==> config.mk <==
export PLATFORM = asap7
export DESIGN_NAME = alu_result_fifo
export DESIGN_NICKNAME = d
export VERILOG_FILES = /design/src/rtl/alu_result_fifo.sv
export SDC_FILE = /design/constraint.sdc
export NUM_CORES = 1
export LEC_CHECK = 0
export BUFFER_PORTS_ARGS = -buffer_cell BUFx4_ASAP7_75t_R
export CAP_MARGIN = 10
export CORE_MARGIN = 0.75
export CORE_UTILIZATION = 56
export CORNER = TC
export DETAILED_ROUTE_END_ITERATION = 8
export GPL_ROUTABILITY_DRIVEN = 0
export PLACE_DENSITY_LB_ADDON = 0.08
export SLEW_MARGIN = 20
export SYNTH_ARGS = -nofsm -noshare
export SYNTH_HDL_FRONTEND = slang
export SYNTH_SLANG_ARGS = --single-unit
==> constraint.sdc <==
# times in ps, capacitances in fF
create_clock -name clk -period 580 [get_ports clk]
set_input_delay 116 -clock clk [delete_from_list [all_inputs] [get_ports clk]]
set_output_delay 116 -clock clk [all_outputs]
set_load 1 [all_outputs]
==> src/rtl/alu_result_fifo.sv <==
// FIFO buffering ALU result words together with their flags {C,V,Z,S}.
// Define STICKY_FLAGS_EN to add accumulated carry/overflow flags with a clear input.
module alu_result_fifo #(
    parameter int DEPTH = 4
) (
    input  logic                     clk,
    input  logic                     rst,
    input  logic                     in_valid,
    output logic                     in_ready,
    input  logic [3:0]               alu_out,
    input  logic                     carry_out,
    input  logic                     overflow,
    input  logic                     zero,
    input  logic                     signo,
    output logic                     out_valid,
    input  logic                     out_ready,
    output logic [3:0]               dato_out,
    output logic [3:0]               flags_out,
    output logic [$clog2(DEPTH):0]   cuenta,
    output logic                     lleno,
    output logic                     vacio,
`ifdef STICKY_FLAGS_EN
    input  logic                     clr_sticky,
    output logic [1:0]               sticky,
`endif
    output logic                     descarte
);

    localparam int PW = $clog2(DEPTH);
    localparam int CW = $clog2(DEPTH) + 1;

    logic [7:0]    mem_q [DEPTH];
    logic [PW-1:0] wr_ptr_q, wr_ptr_d;
    logic [PW-1:0] rd_ptr_q, rd_ptr_d;
    logic [CW-1:0] cnt_q, cnt_d;
    logic [7:0]    hold_q, hold_d;
    logic          descarte_q, descarte_d;
    logic          wr_en, rd_en;
    logic [7:0]    head;
`ifdef STICKY_FLAGS_EN
    logic [1:0]    sticky_q, sticky_d;
`endif

    assign lleno     = (cnt_q == CW'(DEPTH));
    assign vacio     = (cnt_q == '0);
    assign in_ready  = ~lleno;
    assign out_valid = ~vacio;
    assign wr_en     = in_valid & in_ready;
    assign rd_en     = out_valid & out_ready;
    assign cuenta    = cnt_q;
    assign descarte  = descarte_q;

    // When empty the outputs show the last entry popped, or zero after reset.
    assign head      = vacio ? hold_q : mem_q[rd_ptr_q];
    assign dato_out  = head[7:4];
    assign flags_out = head[3:0];

    always_comb begin
        wr_ptr_d   = wr_ptr_q;
        rd_ptr_d   = rd_ptr_q;
        cnt_d      = cnt_q;
        hold_d     = hold_q;
        descarte_d = in_valid & lleno;
        if (wr_en) begin
            wr_ptr_d = wr_ptr_q + PW'(1);
        end
        if (rd_en) begin
            rd_ptr_d = rd_ptr_q + PW'(1);
            hold_d   = mem_q[rd_ptr_q];
        end
        case ({wr_en, rd_en})
            2'b10:   cnt_d = cnt_q + CW'(1);
            2'b01:   cnt_d = cnt_q - CW'(1);
            default: cnt_d = cnt_q;
        endcase
    end

`ifdef STICKY_FLAGS_EN
    // A flag arriving with the clear still sets its bit.
    always_comb begin
        sticky_d = clr_sticky ? 2'b00 : sticky_q;
        if (wr_en) begin
            sticky_d = sticky_d | {carry_out, overflow};
        end
    end

    always_ff @(posedge clk or posedge rst) begin
        if (rst) begin
            sticky_q <= 2'b00;
        end else begin
            sticky_q <= sticky_d;
        end
    end

    assign sticky = sticky_q;
`endif

    always_ff @(posedge clk or posedge rst) begin
        if (rst) begin
            wr_ptr_q   <= '0;
            rd_ptr_q   <= '0;
            cnt_q      <= '0;
            hold_q     <= '0;
            descarte_q <= 1'b0;
        end else begin
            wr_ptr_q   <= wr_ptr_d;
            rd_ptr_q   <= rd_ptr_d;
            cnt_q      <= cnt_d;
            hold_q     <= hold_d;
            descarte_q <= descarte_d;
        end
    end

    // Storage is left uninitialised; the pointers and count define validity.
    always_ff @(posedge clk) begin
        if (wr_en) begin
            mem_q[wr_ptr_q] <= {alu_out, carry_out, overflow, zero, signo};
        end
    end

endmodule

==> summary.md, run 1 <==
| Metric | Value |
|---|---|
| Status | finished, final reports clean |
| GRT Util Overall | 0.0768 |
| Core ar. | around 63 um^2 |
| Synthesized flop and latch total | 48 |
| Vias/cell | about 6.1 |
| Routed wire length | approximately 530 um |
| Skew-Pair Late Insertion Delay | between 50 and 60 ps |
| Setup Fix Bufs, Post-CTS | 0 |
| Vias | 2214 |
| Routed length per instance | roughly 1.5 um |
| Crit path to | flags_out[1] |
| Synthesized area per cell | 0.133 um^2 |
| Clock Tree Root | BUFx2 |
| Flop2flop setup slack | 278 ps |
| H-tree depth | 2 |
| Worst hold start | mem_q[1][7] |
| Cell Pwr Density | 15100 nW/um^2 |
| Crit end category | output port |
| Cell with the most instances after synthesis | AO21x1 |
| Rows | 29 |
| Largest net degree at the start of global routing | 25 |
| Post-synth top cells | AO21x1, INVx1, NAND2x1, DFFHQNx1, OA21x2 |
| Max FO, Critical Path | 24 |
| Die Y | 9.50 um |
| Clock Pin Slew Worst Setup and Hold Paths | 49 ps |
| CTS sink count | 48 |
| I/O pin cnt | 28 |
| Starting Density | 0.572 |
| Total power | 0.000599 W |
| Post-synthesis sequential area ratio | 0.430 |
| # setup viols final | 0 |
| Ratio of final minimum period to clock period | 0.806 |
| Port Buf Inserts | 27 |
| Worst setup path class | flip-flop to output port |
| First-pass GRT wire length | approximately 900 um |
| CTS tree | done |
| CP startpoint kind | flip-flop |
| Antenna diodes | 0 |
| Num CTS Buffers | 5 |
| Die ar. | 90.2 um^2 |
| Unrepaired setup endpoints after global routing | false |
| HPWL Detailed | 390 um |
| Required time of the critical path | 464 ps |
| Share of flip-flops with an asynchronous set or reset | 0.333 |
| Clk buf depth | 2 |
| Number of global-route vias before repair | roughly 2000 |
| Slew Viols, Final | 0 |
| Setup ws final | between 100 and 150 ps |
| Tmin final | 468 ps |
| Main synth FF type | DFFHQNx1 |
| CTS resizes | 0 |
| Final Skew | approximately 6.6 ps |
| Initial DRC Count | 67 |
| Post-CTS Hold Buffers | 0 |
| Peak VDD IR | around 2.7 mV |
| Measured slew at the worst slew-check pin | between 100 and 150 ps |
| Post-synth cell types | 24 |
| Die Wd | roughly 9.5 um |
| Mapped cell area | 35.8 um^2 |
| Setup TNS | 0 ps |
| Worst path arrival time | 352 ps |
| Filler instances | 340 |
| R2R Path End | hold_q[5] |
| Top cell type's share of synthesized area | 0.260 |
| R2R Path Start | cuenta[2] |
| Leak | about 30 nW |
| Fmax | 2.14 GHz |
| Worst rel slew slack | 0.539 |
| Synth area leader | DFFHQNx1 |
| Detail Route Antenna Nets | 0 |
| Synth top area cells | DFFHQNx1, DFFASRHQNx1, AO21x1, NAND2x1, OA21x2 |
| Share of layout cells above drive strength 1 | 0.303 |
| Crit path launch | rd_ptr_q[0] |
| Non-filler cells, final | around 360 |
| Fin nets | 315 |
| Dpl cells | 354 |
| Max Cap Viol | 0 |
| Area grow syn2layout | 10.8% |
| Drt drc | 0 |
| FF-to-FF path depth | 3 |
| Mapped Cells | 270 |
| Congestion Overflow GR | 0 |
| Fin. Hold Viols | 0 |
| DR pass1 iterations | 3 |
| Ys Warns | 1 |
| HP Class | flip-flop to flip-flop |
| DP Worst Slack | 184 ps |
## layer usage
metal	wire length, um	up-vias	track usage
M1	-	923	-
M2	256	1183	0.200
M3	227	90	0.132
M4	35	18	0.0230
M5	14	0	0.0236
M6	0	0	0
M7	0	-	0
## power by group
| group | switching (W) | internal [W] | leakage (nW) |
|---|---|---|---|
| clock network | 0.0000339 | 0.0000441 | 1.90 |
| logic | 0.000124 | 0.000171 | 18.0 |
| registers | 0.0000460 | 0.000180 | 10.2 |
## metrics by stage
stage | hold WS [ps] | utilization | instance area (um^2)
finish | 64.5 | 0.634 | 39.7
global route | 66.1 | 0.634 | 39.7
detailed placement | 65.4 | 0.613 | 38.4
global placement | 65.1 | 0.613 | 38.4
floorplan | 63.6 | - | 36.5
CTS | 64.3 | 0.634 | 39.7
## critical path, cell delays in order (launching register included)
cell	delay, ps
DFFASRHQNx1	104
BUFx3	60
NAND2x1	14
OA211x2	37
AO21x1	26
OA21x2	25
BUFx4	26
## flip-flops by register name, indices dropped and copies added (netlist names)
name and flops:
descarte 1, hold_q 8, cuenta 3, mem_q 32
wr_ptr_q 2, rd_ptr_q 2
## cell type report
class | count | area (um^2) | share of cell area
inverter | 36 | 1.57 | 0.0397
timing repair buffer | 28 | 2.84 | 0.0716
tap | 58 | 1.69 | 0.0426
clock inverter | 1 | 0.102 | 0.00257
sequential | 48 | 15.4 | 0.388
clock buffer | 7 | 1.24 | 0.0312
multi-input combinational | 168 | 16.2 | 0.407
tie | 16 | 0.700 | 0.0176
## worst min path at each step
stage / to / cells past startpoint / slack, ps
after global placement: mem_q[1][0] / 2 / 65
after floorplan: mem_q[1][0] / 2 / 64
after global routing: mem_q[1][0] / 2 / 66
after detailed placement: mem_q[1][3] / 2 / 65
final: mem_q[1][7] / 2 / 65
after CTS: mem_q[1][3] / 2 / 64
## layout by cell type (no fill, tap or decap), drive strengths merged
cell type  instances
OA211             12
NAND2             36
INV               37
NOR2              19
AND3              18
OA21              27
OA222              1
BUF               35
DFFASRHQN         16
AO21              42
XOR2               1
OR3                4
TIEHI             16
DFFHQN            32
OR2                2
XNOR2              4
AND2               2
## logic make-up (layout without fill, tap and decap cells)
| group | count (synthesis) | after routing | synth area share |
|---|---|---|---|
| AOI/OAI and AO/OA | 82 | 82 | 0.225 |
| and+or+nand+nor | 81 | 81 | 0.203 |
| buffers and inverters | 53 | 72 | 0.118 |
| DFF | 48 | 48 | 0.430 |
| xor gates and xnor gates | 5 | 5 | 0.0228 |
| other | 1 | 16 | 0.00122 |
(Power assumes the default switching activity.)
==> run 2, diff against run 1 <==
- CORE_UTILIZATION: 56 -> 53
- clock period: 580 -> 380 ps (I/O delays scaled with it)
==> summary.md, run 2 (synthesis gave the netlist of run 1 again) <==
| Metric | Value |
|---|---|
| Status | finished, final reports clean |
| Antenna diodes | 0 (unchanged) |
| Fin. Hold Viols | 0 (unchanged) |
| Worst path arrival time | 290 ps (-61 ps) |
| Worst setup path class | flip-flop to output port |
| CTS tree | done |
| DR pass1 iterations | 4 (+1) |
| First-pass GRT wire length | 917 um (+2.9%) |
| GRT Util Overall | 0.0723 (-0.00456) |
| Ratio of final minimum period to clock period | 0.964 |
| Area of the multi-input gates | 16.3 um^2 (+0.63%) |
| Dpl cells | 356 (+0.56%) |
| Largest Register | mem_q |
| Max FO, Critical Path | 34 (+42%) |
| Largest stage delay on the critical path | 66 ps (-38 ps) |
| Max reg flops | 32 (unchanged) |
| Starting Density | 0.539 (-0.0336) |
| Vias/cell | 6.14 (+0.44%) |
| Most frequent cells in the layout | AO21x1, INVx1, NAND2x1 |
| Clk buf depth | 2 (unchanged) |
| Non-filler cells, final | 364 (+0.55%) |
| Rows | 30 (+3.4%) |
| Commonest non-fill, non-tap cell in the layout | AO21x1 |
| Leak | 29.2 nW (-2.9%) |
| Die Wd | 9.72 um (+2.3%) |
| Fin nets | 315 (unchanged) |
| WL M2 | 259 um (+1.2%) |
| H-tree depth | 2 (unchanged) |
| CP startpoint kind | flip-flop |
| Clock Tree Root | BUFx2 |
| Share of layout cells above drive strength 1 | 0.303 (unchanged) |
| Unrepaired setup endpoints after global routing | false |
| Worst rel slew slack | 0.553 (+0.0132) |
| Die Y | 9.72 um (+2.3%) |
| Core ar. | 66.5 um^2 (+6.2%) |
| Critical path, cell by cell | BUFx6f -> NAND2x1 -> OA211x2 -> AO21x1 -> OA21x2 -> BUFx4 |
| Largest net degree at the start of global routing | 35 (+40%) |
| Slowest stage cell on the critical path | DFFASRHQNx1 |
| Num CTS Buffers | 5 (unchanged) |
| Slew Viols, Final | 0 (unchanged) |
| Cell Pwr Density | 22300 nW/um^2 (+48%) |
| # setup viols final | 0 (unchanged) |
| Skew-Pair Late Insertion Delay | 55 ps (-3 ps) |
| Final Skew | 5.56 ps (-1.07 ps) |
| Post-CTS Hold Buffers | 0 (unchanged) |
| Congestion Overflow GR | 0 (unchanged) |
| M3 routed WL | 229 um (+0.88%) |
| Detail Route Antenna Nets | 0 (unchanged) |
| Peak VDD IR | 4.20 mV (+54%) |
| Clock Pin Slew Worst Setup and Hold Paths | 43 ps (-6 ps) |
| FF+latch area | 15.4 um^2 (unchanged) |
| Vias | 2236 (+0.99%) |
| HP Class | input port to flip-flop |
| Crit end category | output port |
| Layout Utilization | 0.591 (-0.0430) |
| Routed length per instance | 1.48 um (+0.20%) |
| Initial DRC Count | 82 (+22%) |
| Setup ws final | 13.6 ps (-98.7 ps) |
| Fmax | between 2 and 3 GHz |
| CTS sink count | 48 (unchanged) |
| HPWL Detailed | 386 um (-1.1%) |
| Drt drc | 0 (unchanged) |
| M4 WL | 32 um (-8.6%) |
| Total power | 0.000876 W (+46%) |
| Max Cap Viol | 0 (unchanged) |
| Filler instances | 380 (+12%) |
| Area grow syn2layout | 9.77% |
| Die ar. | 94.5 um^2 (+4.8%) |
| Tmin final | ~370 ps |
| Measured slew at the worst slew-check pin | 143 ps (-4.22 ps) |
| DP Worst Slack | 79.9 ps (-104 ps) |
| Port Buf Inserts | 27 (unchanged) |
| Required time of the critical path | 304 ps (-160 ps) |
| I/O pin cnt | 28 (unchanged) |
| Routed wire length | 537 um (+0.75%) |
| Number of global-route vias before repair | 2014 (+1.3%) |
| Setup TNS | 0 ps (unchanged) |
==> run 2: cell types whose count changed in the layout (fill, tap and decap cells not counted) <==
cell / previous run / this run
BUFx24: 2 / 0
AND3x2: 1 / 0
AND3x4: 0 / 1
BUFx10: 0 / 1
BUFx3: 1 / 0
BUFx4: 27 / 28
BUFx6f: 0 / 1
INVx3: 0 / 1
INVx5: 1 / 0
==> run 2: timing repair <==
item | in CTS | in global routing
endpoints found under the setup margin | 0 | 1
resized for setup | 0 | 1
setup buffers | 0 | 0
==> run 2: final cells by class <==
| cell class | count | share of cell area |
|---|---|---|
| multi-input combinational | 168 | 0.413 |
| sequential | 48 | 0.392 |
| clock buffer | 7 | 0.0171 |
| tie | 16 | 0.0178 |
| tap | 60 | 0.0445 |
| clock inverter | 1 | 0.00185 |
| timing repair buffer | 28 | 0.0738 |
| inverter | 36 | 0.0400 |
==> run 2: where the power goes <==
| part | total (W) | leakage (nW) | internal (W) | switching, W |
|---|---|---|---|---|
| logic | 0.000459 | 18.2 | 0.000264 | 0.000195 |
| registers | 0.000341 | 10.2 | 0.000275 | 0.0000658 |
| clock network | 0.0000764 | 0.844 | 0.0000302 | 0.0000462 |
| total | 0.000876 | 29.2 | 0.000569 | 0.000307 |
==> run 2: worst max-delay path: cells and delay by family (launching register included) <==
family                 cells  cell delay [ps]
AND/OR/NAND/NOR            1               13
buffers and inverters      2               63
flip-flops                 1               66
AO/OA/AOI/OAI              3               88
==> run 2: worst paths after layout <==
| path | from | end | slack, ps | cells past startpoint |
|---|---|---|---|---|
| worst max-delay path | rd_ptr_q[0] | dato_out[0] | 14 | 6 |
| worst min-delay path | alu_out[3] | mem_q[3][7] | 44 | 2 |
| worst max register to register | cuenta[2] | hold_q[7] | 101 | 4 |
| worst min register to register | mem_q[1][2] | mem_q[1][2] | 64 | 2 |
| max in group asynchronous | rst | cuenta[2] | 295 | 2 |
| min in group asynchronous | rst | hold_q[6] | 54 | 2 |
==> run 2: per-stage QoR <==
stage | hold slack, ps | area [um^2]
6_report | 44.0 | 39.3
5_1_grt | 41.0 | 39.3
4_1_cts | 42.7 | 39.2
3_5_place_dp | 65.1 | 38.5
3_3_place_gp | 65.0 | 38.5
2_1_floorplan | 63.6 | 36.5
==> run 2: per-layer routing <==
metal | share of wire | GRT usage
M3 | 0.43 | 0.122
M7 | 0 | 0
M4 | 0.060 | 0.0169
M6 | 0 | 0
M2 | 0.48 | 0.191
M5 | 0.028 | 0.0243
==> run 3, diff against run 2 <==
- CORE_ASPECT_RATIO: unset -> 0.9
- REMOVE_ABC_BUFFERS: unset -> 1
==> summary.md, run 3 (synthesis gave the netlist of run 1 again) <==
| Metric | Value |
|---|---|
| Status | finished, final reports clean |
| Clk buf depth | 2 (unchanged) |
| Vias/cell | 6.35 (+3.4%) |
| CTS sink count | 48 (unchanged) |
| Final Skew | 6.39 ps (+0.827 ps) |
| Drt drc | 0 (unchanged) |
| Congestion Overflow GR | 0 (unchanged) |
| Die ar. | 94.5 um^2 (about the same) |
| Core ar. | 65.3 um^2 (-1.8%) |
| Initial DRC Count | 49 (-40%) |
| Max reg flops | 32 (unchanged) |
| Hold depth | 2 (unchanged) |
| HPWL Detailed | 391 um (+1.3%) |
| Antenna diodes | 0 (unchanged) |
| CP startpoint kind | flip-flop |
| Worst rel slew slack | 0.555 (+0.00268) |
| Largest net degree at the start of global routing | 35 (unchanged) |
| Commonest non-fill, non-tap cell in the layout | AO21x1 |
| Routed length per instance | 1.57 um (+6.6%) |
| Num CTS Buffers | 5 (unchanged) |
| Skew-Pair Late Insertion Delay | 59 ps (+4 ps) |
| HP Class | input port to flip-flop |
| Clock Pin Slew Worst Setup and Hold Paths | 49 ps (+6 ps) |
| Layout Utilization | 0.605 (+0.0135) |
| Die Wd | 10.2 um (+4.6%) |
| Number of global-route vias before repair | 2071 (+2.8%) |
| Tmin final | 371 ps (+4.19 ps) |
| Detail Route Antenna Nets | 0 (unchanged) |
| Max FO, Critical Path | 34 (unchanged) |
| FF+latch area | 15.4 um^2 (unchanged) |
| Setup Fix Bufs, Post-CTS | 0 (unchanged) |
| DR pass1 iterations | 4 (unchanged) |
| H-tree depth | 2 (unchanged) |
| Area grow syn2layout | 10.3% |
| Leak | 29.7 nW (+1.9%) |
| Unrepaired setup endpoints after global routing | false |
| Required time of the critical path | 304 ps (about the same) |
| Max Cap Viol | 0 (unchanged) |
| Setup TNS | 0 ps (unchanged) |
| Worst path arrival time | 295 ps (+4 ps) |
| CTS tree | done |
| Post-CTS Hold Buffers | 0 (unchanged) |
| I/O pin cnt | 28 (unchanged) |
| Share of layout cells above drive strength 1 | 0.303 (unchanged) |
| Largest Register | mem_q |
| Most frequent cells in the layout | AO21x1, INVx1, NAND2x1 |
| Ratio of final minimum period to clock period | 0.975 (+0.0110) |
| Fmax | 2.70 GHz (-1.1%) |
| Rows | 28 (-6.7%) |
| Slew Viols, Final | 0 (unchanged) |
| First-pass GRT wire length | 917 um (unchanged) |
| GRT Util Overall | 0.0767 (+0.00446) |
| Cell Pwr Density | 22800 nW/um^2 (+2.2%) |
| Vias | 2286 (+2.2%) |
| Measured slew at the worst slew-check pin | 142 ps (-0.858 ps) |
| Fin. Hold Viols | 0 (unchanged) |
| Worst setup path class | flip-flop to output port |
| Starting Density | 0.548 (+0.00963) |
| Area of the multi-input gates | 16.3 um^2 (unchanged) |
| Port Buf Inserts | 27 (unchanged) |
| FF-to-FF path depth | 4 (unchanged) |
| Clock Tree Root | BUFx2 |
| Fin nets | 315 (unchanged) |
| Peak VDD IR | 5.16 mV (+23%) |
| Filler instances | 352 (-7.4%) |
| Crit end category | output port |
| # setup viols final | 0 (unchanged) |
| Die Y | 9.30 um (-4.3%) |
| Routed wire length | 566 um (+5.4%) |
[run 3: area by class of cell]
| class | count | share of cell area |
|---|---|---|
| clock buffer | 6 | 0.0203 |
| clock inverter | 2 | 0.00480 |
| inverter | 36 | 0.0399 |
| multi-input combinational | 168 | 0.411 |
| sequential | 48 | 0.390 |
| tap | 56 | 0.0413 |
| tie | 16 | 0.0177 |
| timing repair buffer | 28 | 0.0749 |
[run 3: worst max-delay path, cell delays in order, from the launching register on]
cell and delay (ps):
DFFASRHQNx1 67, BUFx10 34, NAND2x1 12, OA211x2 36
AO21x1 27, OA21x2 26, BUFx4 26
[run 3: worst paths after layout]
kind                       slack, ps         from          end
hold reg to reg                   64  mem_q[1][1]  mem_q[1][1]
hold / removal                    39   alu_out[0]  mem_q[0][4]
setup reg to reg                  95    cuenta[2]    hold_q[2]
max in group asynchronous        300          rst  wr_ptr_q[1]
setup / recovery                   9  rd_ptr_q[0]  dato_out[3]
min in group asynchronous         51          rst    hold_q[2]
[run 3: repair_timing]
| item | CTS | global route |
|---|---|---|
| endpoints found under the setup margin | 0 | 8 |
| endpoints found under the hold margin | 0 | 0 |
| gates resized for setup | 0 | 3 |
[run 3: through the flow]
stage	instance area (um^2)	setup slack, ps	hold WS [ps]	power, W	instances
2_1_floorplan	33.8	32.5	63.6	0.000699	268
3_3_place_gp	38.4	78.0	65.1	0.000807	352
3_5_place_dp	38.4	77.8	64.8	0.000810	352
4_1_cts	39.4	3.83	37.8	0.000900	360
5_1_grt	39.5	0.640	34.5	0.000935	360
6_report	39.5	9.37	39.4	0.000900	360
[run 3: per-layer routing]
metal  global-route usage  wire (um)
M7                      0          0
M6                      0          0
M5                 0.0211         13
M4                 0.0215         39
M3                  0.153        285
M2                  0.178        227
[run 3: where the power goes]
| group | internal (W) | switching [W] |
|---|---|---|
| Clock | 0.0000426 | 0.0000530 |
| Sequential | 0.000275 | 0.0000662 |
| Combinational | 0.000266 | 0.000197 |
| Total | 0.000584 | 0.000316 |
